<file path="src/rtl/mem_port_arbiter_pkg.sv">
// Shared types and constants for the fetch/data memory port arbiter.
// A response tag records whether a granted access returns data and which port it belongs to.
package mem_port_arbiter_pkg;

    localparam logic REQ_I = 1'b0;
    localparam logic REQ_D = 1'b1;

    localparam int POLICY_DFIRST = 0;
    localparam int POLICY_RR     = 1;

    typedef struct packed {
        logic valid;
        logic is_d;
    } tag_t;

    function automatic tag_t make_tag(input logic returns_data, input logic owner);
        tag_t t;
        t.valid = returns_data;
        t.is_d  = (owner == REQ_D);
        return t;
    endfunction

endpackage

</file>
<file path="src/rtl/mem_port_arbiter_resp_tag_pipe.sv">
// Shift register of response tags, MEM_LAT stages deep, so each read response
// pops out aligned with mem_rdata. Synchronous clear drops every outstanding tag.
module mem_port_arbiter_resp_tag_pipe
    import mem_port_arbiter_pkg::*;
#(
    parameter int MEM_LAT = 1
) (
    input  logic clk,
    input  logic resetn,
    input  tag_t i_tag,
    output tag_t o_tag
);

    tag_t r_tag_p [MEM_LAT];

    always_ff @(posedge clk) begin
        if (!resetn) begin
            for (int k = 0; k < MEM_LAT; k++) begin
                r_tag_p[k] <= '0;
            end
        end else begin
            r_tag_p[0] <= i_tag;
            for (int k = 1; k < MEM_LAT; k++) begin
                r_tag_p[k] <= r_tag_p[k-1];
            end
        end
    end

    assign o_tag = r_tag_p[MEM_LAT-1];

endmodule

</file>
<file path="src/rtl/mem_port_arbiter.sv">
// Arbitrates one single-ported synchronous RAM between instruction fetch and data access,
// granting at most one access per cycle and routing each read response back to its requester.
module mem_port_arbiter
    import mem_port_arbiter_pkg::*;
#(
    parameter int ADDR_W   = 14,
    parameter int DATA_W   = 32,
    parameter int MEM_LAT  = 1,
    parameter int POLICY   = 0,
    parameter int MAX_WAIT = 4
) (
    input  logic                  clk,
    input  logic                  resetn,

    input  logic                  i_req,
    input  logic [ADDR_W-1:0]     i_addr,
    output logic                  i_gnt,
    output logic                  i_rvalid,
    output logic [DATA_W-1:0]     i_rdata,

    input  logic                  d_req,
    input  logic                  d_we,
    input  logic [DATA_W/8-1:0]   d_wmask,
    input  logic [ADDR_W-1:0]     d_addr,
    input  logic [DATA_W-1:0]     d_wdata,
    output logic                  d_gnt,
    output logic                  d_rvalid,
    output logic [DATA_W-1:0]     d_rdata,

    output logic                  mem_en,
    output logic [DATA_W/8-1:0]   mem_wmask,
    output logic [ADDR_W-1:0]     mem_addr,
    output logic [DATA_W-1:0]     mem_wdata,
    input  logic [DATA_W-1:0]     mem_rdata
);

    localparam int WC_W = $clog2(MAX_WAIT + 1);
    localparam logic [WC_W-1:0] WAIT_SAT = WC_W'(MAX_WAIT);

    logic [WC_W-1:0] r_wait_cnt;
    logic            r_last_d;

    logic w_i_gnt;
    logic w_d_gnt;
    logic w_returns_data;
    tag_t w_tag_in;
    tag_t w_tag_out;

    // Grants are gated by resetn so requests during reset are ignored.
    always_comb begin
        w_i_gnt = 1'b0;
        w_d_gnt = 1'b0;
        if (resetn) begin
            if (POLICY == POLICY_RR) begin
                if (i_req && d_req) begin
                    w_d_gnt = (r_last_d == REQ_I);
                    w_i_gnt = !w_d_gnt;
                end else begin
                    w_i_gnt = i_req;
                    w_d_gnt = d_req;
                end
            end else begin
                if (i_req && (r_wait_cnt == WAIT_SAT || !d_req)) begin
                    w_i_gnt = 1'b1;
                end else begin
                    w_d_gnt = d_req;
                end
            end
        end
    end

    always_ff @(posedge clk) begin
        if (!resetn) begin
            r_wait_cnt <= '0;
            r_last_d   <= REQ_I;
        end else begin
            if (!i_req || w_i_gnt) begin
                r_wait_cnt <= '0;
            end else if (r_wait_cnt != WAIT_SAT) begin
                r_wait_cnt <= r_wait_cnt + WC_W'(1);
            end
            if (w_i_gnt || w_d_gnt) begin
                r_last_d <= w_d_gnt ? REQ_D : REQ_I;
            end
        end
    end

    assign i_gnt     = w_i_gnt;
    assign d_gnt     = w_d_gnt;
    assign mem_en    = w_i_gnt | w_d_gnt;
    assign mem_addr  = w_d_gnt ? d_addr : i_addr;
    assign mem_wdata = d_wdata;
    assign mem_wmask = (w_d_gnt && d_we) ? d_wmask : '0;

    // Stores are granted but return nothing, so they enter the pipe as an empty tag.
    assign w_returns_data = w_i_gnt | (w_d_gnt & !d_we);
    assign w_tag_in       = make_tag(w_returns_data, w_d_gnt ? REQ_D : REQ_I);

    mem_port_arbiter_resp_tag_pipe #(
        .MEM_LAT (MEM_LAT)
    ) u_resp_tag_pipe (
        .clk    (clk),
        .resetn (resetn),
        .i_tag  (w_tag_in),
        .o_tag  (w_tag_out)
    );

    assign i_rvalid = resetn & w_tag_out.valid & !w_tag_out.is_d;
    assign d_rvalid = resetn & w_tag_out.valid &  w_tag_out.is_d;
    assign i_rdata  = mem_rdata;
    assign d_rdata  = mem_rdata;

endmodule

</file>
<file path="config.mk">
export PLATFORM = ihp-sg13g2
export DESIGN_NAME = mem_port_arbiter
export DESIGN_NICKNAME = d
export VERILOG_FILES = /design/src/rtl/mem_port_arbiter_pkg.sv /design/src/rtl/mem_port_arbiter_resp_tag_pipe.sv /design/src/rtl/mem_port_arbiter.sv
export SDC_FILE = /design/constraint.sdc
export NUM_CORES = 1
export LEC_CHECK = 0
export BUFFER_PORTS_ARGS = -buffer_cell sg13g2_buf_2
export CAP_MARGIN = 20
export CORE_MARGIN = 24
export CORE_UTILIZATION = 29
export CTS_CLUSTER_DIAMETER = 30
export DETAILED_ROUTE_END_ITERATION = 10
export PLACE_DENSITY_LB_ADDON = 0.15
export SLEW_MARGIN = 20
export SYNTH_ARGS = -nofsm -noshare
export SYNTH_HDL_FRONTEND = slang
export SYNTH_SLANG_ARGS = --single-unit
</file>
<file path="constraint.sdc">
create_clock -name clk -period 2.05 [get_ports clk]
set_input_delay 0.205 -clock clk [delete_from_list [all_inputs] [get_ports clk]]
set_output_delay 0.205 -clock clk [all_outputs]
set_load 0.02 [all_outputs]
</file>
==> impl_metrics.env, run 1 <==
export IMPL_die_area_um2=14890
export IMPL_post_drt_wl_per_cell_um=34.39
export IMPL_cts_resized=0
export IMPL_portBuffers=59
export IMPL_yosysWarnings=1
export IMPL_synth_compound_gate_area_share_pct=4.338
export IMPL_max_cap_violations=0
export IMPL_dp_cells=115
export IMPL_crit_chain="nor2b_2 > a21oi_2 > buf_1 > mux2_2 > buf_2"
export IMPL_fin_nets=221
export IMPL_yosys_cell_count_top_type="buf_1"
export IMPL_hold_slack_ns=0.2554
export IMPL_die_w_um=122.0
export IMPL_core_area_um2=5030
export IMPL_ios=220
export IMPL_gp_congestion=0.4855
export IMPL_p_leak_nw=231.6
export IMPL_netlist_instances=148
export IMPL_hpwl_um=3667
export IMPL_critPathKind="reg -> out"
export IMPL_finalSetupViolations=0
export IMPL_synth_simple_area_share_pct=12.44
export IMPL_numCtsBuffers=3
export IMPL_hold_viol=0
export IMPL_hp_start="resetn"
export IMPL_synth_top_area_share_pct=43.84
export IMPL_yosysSeqAreaShare_pct=15.41
export IMPL_start_util_pct=31.60
export IMPL_rsz0062_at_grt="false"
export IMPL_finalCritPeriodShare_pct=66.02
export IMPL_synth_cell_types=22
export IMPL_grt_usage_pct=3.794
export IMPL_metal2Wirelength_um=2701
export IMPL_gr_total_overflow=0
export IMPL_endpoint_kind="primary output"
export IMPL_critPathLaunchType="flop"
export IMPL_n_tap_cell=0
export IMPL_viasPerCell=5.420
export IMPL_ys_flop_type="dfrbpq_1"
export IMPL_regArea_um2=244.9
export IMPL_status="completed"
export IMPL_wl_metal3_um=1377
export IMPL_r2r_setup_slack_ns=1.37
export IMPL_cts_root_buf="buf_4"
export IMPL_grt_pass1_wl_um=5659
export IMPL_drv_fanout=0
export IMPL_hold_buffers=0
export IMPL_fill_cells=354
export IMPL_required_ns=1.85
export IMPL_cts_tree="done"
export IMPL_cts_setup_buffers=0
export IMPL_synth_area_top_cells="buf_1 (44%), dfrbpq_1 (15%), mux2_2 (11%), mux2_1 (5.7%), and3_1 (4.0%)"
export IMPL_synth_comb_area_leader="buffers and inverters"
export IMPL_cellPowerDensity_nw_per_um2=215.6
export IMPL_drt_first_pass_iters=3
export IMPL_cts_clk_slew_worst_paths_ns=0.03
export IMPL_r2r_start="r_wait_cnt[2]$_SDFFE_PP0P_"
export IMPL_areaGrowthSynthToFinish_pct=-8.676
export IMPL_totalWireLength_um=4092
export IMPL_holdPathStages=3
export IMPL_fin_crit_ns=1.354
export IMPL_grt_pass1_vias=718
export IMPL_clockBufferDepth=2
export IMPL_drt_initial_drc_count=36
export IMPL_clk_latency_ns=0.16
export IMPL_num_rows=18
export IMPL_multi_input_area_um2=566.1
export IMPL_synth_area_per_cell_um2=10.74
export IMPL_crit_path_max_incr_delay_ns=0.24
export IMPL_timing_slew_headroom_pct=91.48
export IMPL_antenna_found_initial=0
export IMPL_die_y_um=122.0
export IMPL_ir_worst_vdd_v=0.0005251
export IMPL_fin_worst_skew_ns=0.001214
export IMPL_synth_seq_cells=5
export IMPL_synth_common_cells="buf_1 (96), mux2_2 (9), and3_1 (5), dfrbpq_1 (5), mux2_1 (5)"
export IMPL_slew_violations=0
export IMPL_syn_area_um2=1589
export IMPL_tightest_slew_ns=0.2137
export IMPL_fin_setup_tns_ns=0
export IMPL_grt_max_degree=9
export IMPL_fin_cells=119
export IMPL_synth_xor_xnor_area_share_pct=1.826
export IMPL_vias=645
export IMPL_wl_metal4_um=13
export IMPL_remaining_drc_errors=0
export IMPL_muxShareOfSynthArea_pct=17.01
export IMPL_min_to="u_resp_tag_pipe.r_tag_p[0][1]$_SDFF_PN0_"
export IMPL_clock_sinks=5
export IMPL_critical_path_max_fanout=8
export IMPL_max_freq_mhz=738.8
export IMPL_drive_gt1_share_pct=62.18
export IMPL_rr_endpoint="u_resp_tag_pipe.r_tag_p[0][1]$_SDFF_PN0_"
export IMPL_hold_class="in -> reg"
export IMPL_ant_nets=0
export IMPL_diodes=0
export IMPL_synth_top_area_cell="buf_1"
export IMPL_reg2reg_depth=3
export IMPL_cts_htree_levels=1
export IMPL_arrival_ns=1.15
export IMPL_cp_slowest_cell="buf_1"
-- cell families (layout without fill, tap and decap cells) --
| logic type | after synthesis | after routing |
|---|---|---|
| XOR/XNOR | 2 | 2 |
| AO/OA/AOI/OAI | 7 | 7 |
| other | 1 | 5 |
| flip-flops | 5 | 5 |
| AND/OR/NAND/NOR | 20 | 20 |
| multiplexers | 14 | 14 |
| buffers and inverters | 99 | 66 |
-- report_power, final --
part / switching (mW) / internal [mW]
combinational: 0.0439 / 0.0514
clock: 0.0259 / 0.0547
sequential: 0.00140 / 0.135
-- how the worst max path moves through the flow --
stage,startpoint,endpoint,slack [ns],depth (start not counted)
floorplan,r_wait_cnt[2]$_SDFFE_PP0P_,mem_addr[1],1.10,5
global placement,resetn,mem_addr[9],0.77,6
detailed placement,resetn,mem_addr[11],0.74,6
CTS,r_wait_cnt[2]$_SDFFE_PP0P_,mem_addr[7],0.68,5
global route,r_wait_cnt[2]$_SDFFE_PP0P_,mem_addr[0],0.60,5
finish,r_wait_cnt[1]$_SDFFE_PP0P_,mem_addr[10],0.70,5
-- sequential cells by signal, indices dropped and copies added (netlist names) --
| register | flops |
|---|---|
| u_resp_tag_pipe.r_tag_p | 2 |
| r_wait_cnt | 3 |
-- layer usage --
metal	GRT usage [%]	share of wire, %
Metal4	0.2574	0.32
Metal2	10.59	66
Metal5	0	0
Metal3	5.041	34
-- stage by stage --
| step | util (%) | power, mW | worst slack [ns] | area, µm² |
|---|---|---|---|---|
| 2_1_floorplan | - | 0.2860 | 1.102 | 1618 |
| 3_3_place_gp | 27.89 | 0.2337 | 0.7667 | 1403 |
| 3_5_place_dp | 27.89 | 0.2341 | 0.7409 | 1403 |
| 4_1_cts | 28.86 | 0.3174 | 0.6769 | 1452 |
| 5_1_grt | 28.86 | 0.3300 | 0.5967 | 1452 |
| 6_report | 28.86 | 0.3129 | 0.6965 | 1452 |
-- worst max-delay path: cells and delay by family (launching register included) --
family                 cells  cell delay [ns]
AO/OA/AOI/OAI              1             0.13
flip-flops                 1             0.23
AND/OR/NAND/NOR            1             0.06
multiplexers               1             0.23
buffers and inverters      2             0.34
-- cell type report --
class / count / area share (%)
clock buffers: 3 / 3.000
tie cells: 5 / 2.500
flip-flops and latches: 5 / 16.88
clock inverters: 1 / 0.3750
multi-input cells: 43 / 39.00
inverters: 1 / 0.3750
repair buffers: 61 / 37.87
-- placed cells by master, fill, tap and decap left out, types with 3 or more instances in the layout --
master | Yosys | final
nor2_1 | 3 | 3
mux2_1 | 5 | 5
a21oi_1 | 4 | 4
buf_4 | 0 | 3
buf_2 | 0 | 59
dfrbpq_1 | 5 | 5
mux2_2 | 9 | 9
and3_1 | 5 | 5
nand2_1 | 4 | 4
tiehi | 1 | 5
(Power assumes the default switching activity.)
==> inputs of run 2 (changes only) <==
--- a/config.mk
+++ b/config.mk
@@ -5,10 +5,11 @@
 export SDC_FILE = /design/constraint.sdc
 export NUM_CORES = 1
 export LEC_CHECK = 0
+export ABC_AREA = 1
 export BUFFER_PORTS_ARGS = -buffer_cell sg13g2_buf_2
 export CAP_MARGIN = 20
 export CORE_MARGIN = 24
-export CORE_UTILIZATION = 29
+export CORE_UTILIZATION = 25
 export CTS_CLUSTER_DIAMETER = 30
 export DETAILED_ROUTE_END_ITERATION = 10
 export PLACE_DENSITY_LB_ADDON = 0.15
==> constraint.sdc (replaced) <==
create_clock -name clk -period 1.2 [get_ports clk]
set_input_delay 0.12 -clock clk [delete_from_list [all_inputs] [get_ports clk]]
set_output_delay 0.12 -clock clk [all_outputs]
set_load 0.02 [all_outputs]
==> run 2 against run 1 <==
- core utilization down 3.8 points
- worst setup slack worse by 0.59 ns
- via count up 20%
- wire length up 2.2%
- total power up 76%
- count of clock-buffer cells in the layout unchanged
- area after synthesis up 9.4%
- global-route usage down 0.67 points
- cell area up 14%
- clock skew down 0.00063 ns
- critical endpoint is now mem_addr[1]
==> impl_metrics.env, run 2 <==
export IMPL_num_rows=21
export IMPL_die_area_um2=17260
export IMPL_globalRoutemetal2Util_pct=8.322
export IMPL_fin_worst_skew_ns=0.0005883
export IMPL_synth_cell_types=19
export IMPL_cts_tree="done"
export IMPL_cts_htree_levels=1
export IMPL_clockBufferDepth=2
export IMPL_vias=774
export IMPL_reg2reg_depth=5
export IMPL_start_util_pct=26.37
export IMPL_remaining_drc_errors=0
export IMPL_endpoint_kind="primary output"
export IMPL_die_w_um=131.4
export IMPL_netlist_instances=182
export IMPL_fin_nets=259
export IMPL_layout_commonest_cell="buf_2"
export IMPL_fin_setup_tns_ns=0
export IMPL_timing_slew_headroom_pct=93.96
export IMPL_critical_path_max_fanout=8
export IMPL_p_leak_nw=310.0
export IMPL_synth_top_area_share_pct=40.08
export IMPL_ant_nets=0
export IMPL_syn_area_um2=1738
export IMPL_grt_pass1_wl_um=5781
export IMPL_dp_cells=149
export IMPL_synth_common_cells="buf_1 (96), nand2_2 (25), nand3_1 (15), nand2_1 (10), inv_1 (8)"
export IMPL_gp_congestion=0.5293
export IMPL_required_ns=1.08
export IMPL_gr_total_overflow=0
export IMPL_clock_sinks=5
export IMPL_fin_cells=157
export IMPL_finalSetupViolations=0
export IMPL_ios=220
export IMPL_synth_top_area_cell="buf_1"
export IMPL_mostFrequentLayoutCells="buf_2 (61), nand2_2 (25), nand3_1 (15)"
export IMPL_numCtsBuffers=3
export IMPL_status="completed"
export IMPL_regMostFlops="r_wait_cnt"
export IMPL_critPathLaunchType="flop"
export IMPL_hold_viol=0
export IMPL_ir_worst_vdd_v=0.001423
export IMPL_grt_max_degree=9
export IMPL_totalWireLength_um=4184
export IMPL_grt_pass1_vias=768
export IMPL_max_cap_violations=0
export IMPL_die_y_um=131.4
export IMPL_diodes=0
export IMPL_hold_buffers=0
export IMPL_yosys_cell_count_top_type="buf_1"
export IMPL_r2r_setup_slack_ns=0.47
export IMPL_yosysWarnings=1
export IMPL_arrival_ns=0.98
export IMPL_grtUsagemetal3_pct=4.130
export IMPL_n_tap_cell=0
export IMPL_viasPerCell=4.930
export IMPL_cts_root_buf="buf_4"
export IMPL_wl_metal3_um=1592
export IMPL_finalCritPeriodShare_pct=91.35
export IMPL_areaGrowthSynthToFinish_pct=-4.906
export IMPL_tightest_slew_ns=0.1514
export IMPL_synth_area_top_cells="buf_1 (40%), nand2_2 (16%), dfrbpq_1 (14%), nand3_1 (7.8%), nand2_1 (4.2%)"
export IMPL_yosysSeqAreaShare_pct=14.09
export IMPL_clk_latency_ns=0.16
export IMPL_metal4_usage_pct=0.6077
export IMPL_synth_seq_cells=5
export IMPL_largest_register_ffs=3
export IMPL_hpwl_um=3778
export IMPL_slew_violations=0
export IMPL_core_area_um2=6592
export IMPL_grt_busiest_layer="Metal2"
export IMPL_grt_usage_pct=3.122
export IMPL_hold_class="in -> reg"
export IMPL_synth_area_per_cell_um2=9.551
export IMPL_drv_fanout=0
export IMPL_rsz0062_at_grt="false"
export IMPL_metal2Wirelength_um=2354
export IMPL_post_drt_wl_per_cell_um=26.65
export IMPL_cellPowerDensity_nw_per_um2=332.6
export IMPL_fill_cells=500
export IMPL_drt_initial_drc_count=37
export IMPL_cts_clk_slew_worst_paths_ns=0.03
export IMPL_antenna_found_initial=0
export IMPL_drive_gt1_share_pct=61.78
export IMPL_max_freq_mhz=912.2
export IMPL_wl_metal4_um=238
export IMPL_holdPathStages=3
export IMPL_top_regs="r_wait_cnt (3), u_resp_tag_pipe.r_tag_p (2)"
export IMPL_fin_crit_ns=1.096
export IMPL_portBuffers=59
export IMPL_ys_flop_type="dfrbpq_1"
export IMPL_critPathKind="reg -> out"
export IMPL_drt_first_pass_iters=4
[run 2: cell count changes after synthesis, moves of 6 or more]
| cell | change |
|---|---|
| nand2_2 | +25 |
| nand3_1 | +14 |
| mux2_2 | -9 |
| inv_1 | +7 |
| nand2_1 | +6 |
[run 2: repair_timing]
action	4_1_cts	5_1_grt
setup endpoints to repair	8	14
setup buffers	0	4
cloned	0	0
resized for setup	1	2
pin swaps	0	0
[run 2: power by group]
part | switching [mW] | internal, mW
combinational | 0.0966 | 0.0836
clock | 0.0423 | 0.0933
sequential | 0.00152 | 0.232
[run 2: worst paths after layout]
path / from / to
min: i_req / u_resp_tag_pipe.r_tag_p[0][1]$_SDFF_PN0_
max reg2reg: r_wait_cnt[0]$_SDFFE_PP0P_ / u_resp_tag_pipe.r_tag_p[0][0]$_SDFF_PN0_
max: r_wait_cnt[0]$_SDFFE_PP0P_ / mem_addr[1]
min reg2reg: r_wait_cnt[0]$_SDFFE_PP0P_ / r_wait_cnt[0]$_SDFFE_PP0P_
[run 2: cells by family (layout without fill, tap and decap cells)]
logic type / after synthesis / after routing / synth area share (%)
compound gates: 2 / 2 / 1.044
simple gates: 63 / 63 / 35.70
xor+xnor: 1 / 1 / 0.8351
buf+inv: 110 / 81 / 47.91
flops: 5 / 5 / 14.09
other cells: 1 / 5 / 0.4175
[run 2: final cells by class]
cell class | instances | area (µm²) | area share [%]
Clock buffer | 3 | 43.55 | 2.634
Multi-Input combinational cell | 66 | 653.2 | 39.52
Sequential cell | 5 | 244.9 | 14.82
Timing Repair Buffer | 68 | 618.7 | 37.43
Clock inverter | 1 | 5.443 | 0.3293
Inverter | 9 | 50.80 | 3.074
Tie cell | 5 | 36.29 | 2.195
[run 2: worst max-delay path, cell delays in order (launching register included)]
cell	delay, ns
dfrbpq_1	0.19
nor2_2	0.08
nand3_1	0.12
buf_2	0.12
buf_2	0.11
nand3_1	0.06
nand2_2	0.05
buf_2	0.10
[run 2: through the flow]
stage | power (mW) | hold WS (ns) | cell area (µm²) | setup slack [ns] | util [%]
2_1_floorplan | 0.4951 | 0.2563 | 1767 | 0.4088 | -
3_3_place_gp | 0.4166 | 0.2401 | 1566 | 0.1777 | 23.75
3_5_place_dp | 0.4170 | 0.2401 | 1566 | 0.1575 | 23.75
4_1_cts | 0.5560 | 0.2092 | 1617 | 0.01919 | 24.53
5_1_grt | 0.5820 | 0.2300 | 1653 | 0.01424 | 25.08
6_report | 0.5498 | 0.2085 | 1653 | 0.1038 | 25.08
[run 2: per-layer routing]
metal | share of wire (%) | up-vias
Metal5 | 0 | -
Metal4 | 5.7 | 0
Metal3 | 38 | 35
Metal2 | 56 | 331
Metal1 | - | 408
==> inputs of run 3 (changes only) <==
--- a/config.mk
+++ b/config.mk
@@ -8,6 +8,7 @@
 export ABC_AREA = 1
 export BUFFER_PORTS_ARGS = -buffer_cell sg13g2_buf_2
 export CAP_MARGIN = 20
+export CORE_ASPECT_RATIO = 0.8
 export CORE_MARGIN = 24
 export CORE_UTILIZATION = 25
 export CTS_CLUSTER_DIAMETER = 30
==> run 3 against run 2 <==
- non-clock buffer count grew 2
- clock power grew 3%
- count of clock-buffer cells in the layout is the same
- sequential cell count is the same
- cell area grew 0.99%
- highest routed layer unchanged
- critical path type unchanged
- clock skew grew 0.0022 ns
- sequential share of layout area shrank 0.14 points
- die area grew 0.29%
- critical path depth is the same
- global-route usage is essentially flat
==> impl_metrics.env, run 3 (same netlist as run 2, synthesis figures left out) <==
export IMPL_finalInstanceArea_um2=1669
export IMPL_fin_worst_skew_ns=0.002746
export IMPL_arrival_ns=1.00
export IMPL_r2r_setup_slack_ns=0.39
export IMPL_totalWireLength_um=4228
export IMPL_fin_nets=261
export IMPL_cts_tree="done"
export IMPL_fin_setup_tns_ns=0
export IMPL_finalCritPeriodShare_pct=93.11
export IMPL_p_leak_nw=318.2
export IMPL_die_w_um=141.2
export IMPL_grt_usage_pct=3.151
export IMPL_ant_nets=0
export IMPL_finalSetupViolations=0
export IMPL_hold_buffers=0
export IMPL_r2r_start="r_wait_cnt[0]$_SDFFE_PP0P_"
export IMPL_gr_total_overflow=0
export IMPL_cts_root_buf="buf_4"
export IMPL_utilization_pct=24.96
export IMPL_max_freq_mhz=895.0
export IMPL_gp_congestion=0.5463
export IMPL_critPathKind="reg -> out"
export IMPL_cellPowerDensity_nw_per_um2=332.8
export IMPL_start_util_pct=25.99
export IMPL_rsz0062_at_grt="true"
export IMPL_crit_path_max_incr_delay_ns=0.19
export IMPL_ios=220
export IMPL_largest_register_ffs=3
export IMPL_cts_clk_slew_worst_paths_ns=0.03
export IMPL_die_area_um2=17310
export IMPL_portBuffers=59
export IMPL_drive_gt1_share_pct=61.64
export IMPL_rr_endpoint="u_resp_tag_pipe.r_tag_p[0][0]$_SDFF_PN0_"
export IMPL_grt_max_degree=9
export IMPL_fill_cells=502
export IMPL_endpoint_kind="primary output"
export IMPL_drt_initial_drc_count=34
export IMPL_min_to="u_resp_tag_pipe.r_tag_p[0][1]$_SDFF_PN0_"
export IMPL_ir_worst_vdd_v=0.001939
export IMPL_status="completed"
export IMPL_holdPathStages=3
export IMPL_num_rows=19
export IMPL_crit_chain="nor2_2 > nand3_1 > nand2_2 > buf_2 > nand2_2 > nand2_2 > buf_2"
export IMPL_crit_top_cell="nand2_2"
export IMPL_cts_htree_levels=1
export IMPL_required_ns=1.08
export IMPL_regArea_um2=244.9
export IMPL_post_drt_wl_per_cell_um=26.59
export IMPL_critPathLaunchType="flop"
export IMPL_numCtsBuffers=3
export IMPL_critical_path_max_fanout=7
export IMPL_mostFrequentLayoutCells="buf_2 (62), nand2_2 (25), nand3_1 (15)"
export IMPL_timing_slew_headroom_pct=93.92
export IMPL_drv_fanout=0
export IMPL_reg2reg_depth=5
export IMPL_multi_input_area_um2=653.2
export IMPL_core_area_um2=6688
export IMPL_slew_violations=0
export IMPL_viasPerCell=4.899
export IMPL_layout_commonest_cell="buf_2"
export IMPL_clockBufferDepth=2
export IMPL_clk_latency_ns=0.16
export IMPL_regMostFlops="r_wait_cnt"
export IMPL_areaGrowthSynthToFinish_pct=-3.966
export IMPL_antenna_found_initial=0
export IMPL_drt_first_pass_iters=4
export IMPL_hpwl_um=3753
export IMPL_remaining_drc_errors=0
export IMPL_fin_crit_ns=1.117
export IMPL_clock_sinks=5
export IMPL_diodes=0
export IMPL_top_regs="r_wait_cnt (3), u_resp_tag_pipe.r_tag_p (2)"
export IMPL_hp_start="i_req"
export IMPL_grt_pass1_vias=836
export IMPL_grt_pass1_wl_um=5976
export IMPL_cp_slowest_cell="dfrbpq_1"
export IMPL_hold_viol=0
export IMPL_p_total_mw=0.5555
export IMPL_die_y_um=122.6
export IMPL_dpl_instance_area_um2=1580
export IMPL_tightest_slew_ns=0.1526
export IMPL_n_tap_cell=0
export IMPL_max_cap_violations=0
export IMPL_hold_class="in -> reg"
export IMPL_vias=779
==> run 3: cell count changes in the layout (fill, tap and decap cells not counted), sizes merged <==
cell | previous run | this run
buf | 71 | 73
==> run 3: worst max-delay path by stage <==
stage,startpoint,end,slack (ns),cells after the start
final,r_wait_cnt[0]$_SDFFE_PP0P_,mem_addr[13],0.08,7
after global routing,r_wait_cnt[0]$_SDFFE_PP0P_,mem_addr[13],-0.008,7
after CTS,r_wait_cnt[0]$_SDFFE_PP0P_,mem_addr[13],0.02,7
after detailed placement,r_wait_cnt[0]$_SDFFE_PP0P_,mem_addr[13],0.20,7
after global placement,r_wait_cnt[0]$_SDFFE_PP0P_,mem_addr[9],0.23,7
after floorplan,r_wait_cnt[0]$_SDFFE_PP0P_,mem_wmask[0],0.41,6
==> run 3: routing by layer <==
layer	global-route usage, %	wire, µm	vias to the layer above
Metal5	0	0	-
Metal3	4.504	1628	40
Metal2	7.810	2424	330
Metal4	0.7006	176	0
Metal1	-	-	409
==> run 3: cell type report <==
type                    instances  share of cell area, %
inverters                       9                  3.043
clock buffers                   3                  2.609
flip-flops and latches          5                  14.67
tie cells                       5                  2.174
multi-input cells              66                  39.13
clock inverters                 1                 0.3261
repair buffers                 70                  38.04
==> run 3: stage by stage <==
stage | cells | hold slack [ns] | setup WS (ns)
after global placement | 150 | 0.2401 | 0.2250
after global routing | 159 | 0.2361 | -0.007703
after detailed placement | 150 | 0.2401 | 0.2011
after floorplan | 186 | 0.2563 | 0.4088
final | 159 | 0.2083 | 0.08265
after CTS | 154 | 0.2117 | 0.01554
==> run 3: timing repair <==
action,4_1_cts,5_1_grt
setup buffers,0,5
endpoints found under the setup margin,0,17
resized for setup,0,1
==> run 3: critical path: cells and delay by family (launching register included) <==
kind | cells | cell delay [ns]
flops | 1 | 0.19
simple gates | 5 | 0.40
buf+inv | 2 | 0.25
==> run 3: power by group <==
part | switching (mW) | internal [mW] | total, mW
logic | 0.0978 | 0.0838 | 0.182
clock network | 0.0466 | 0.0935 | 0.140
registers | 0.00148 | 0.232 | 0.234
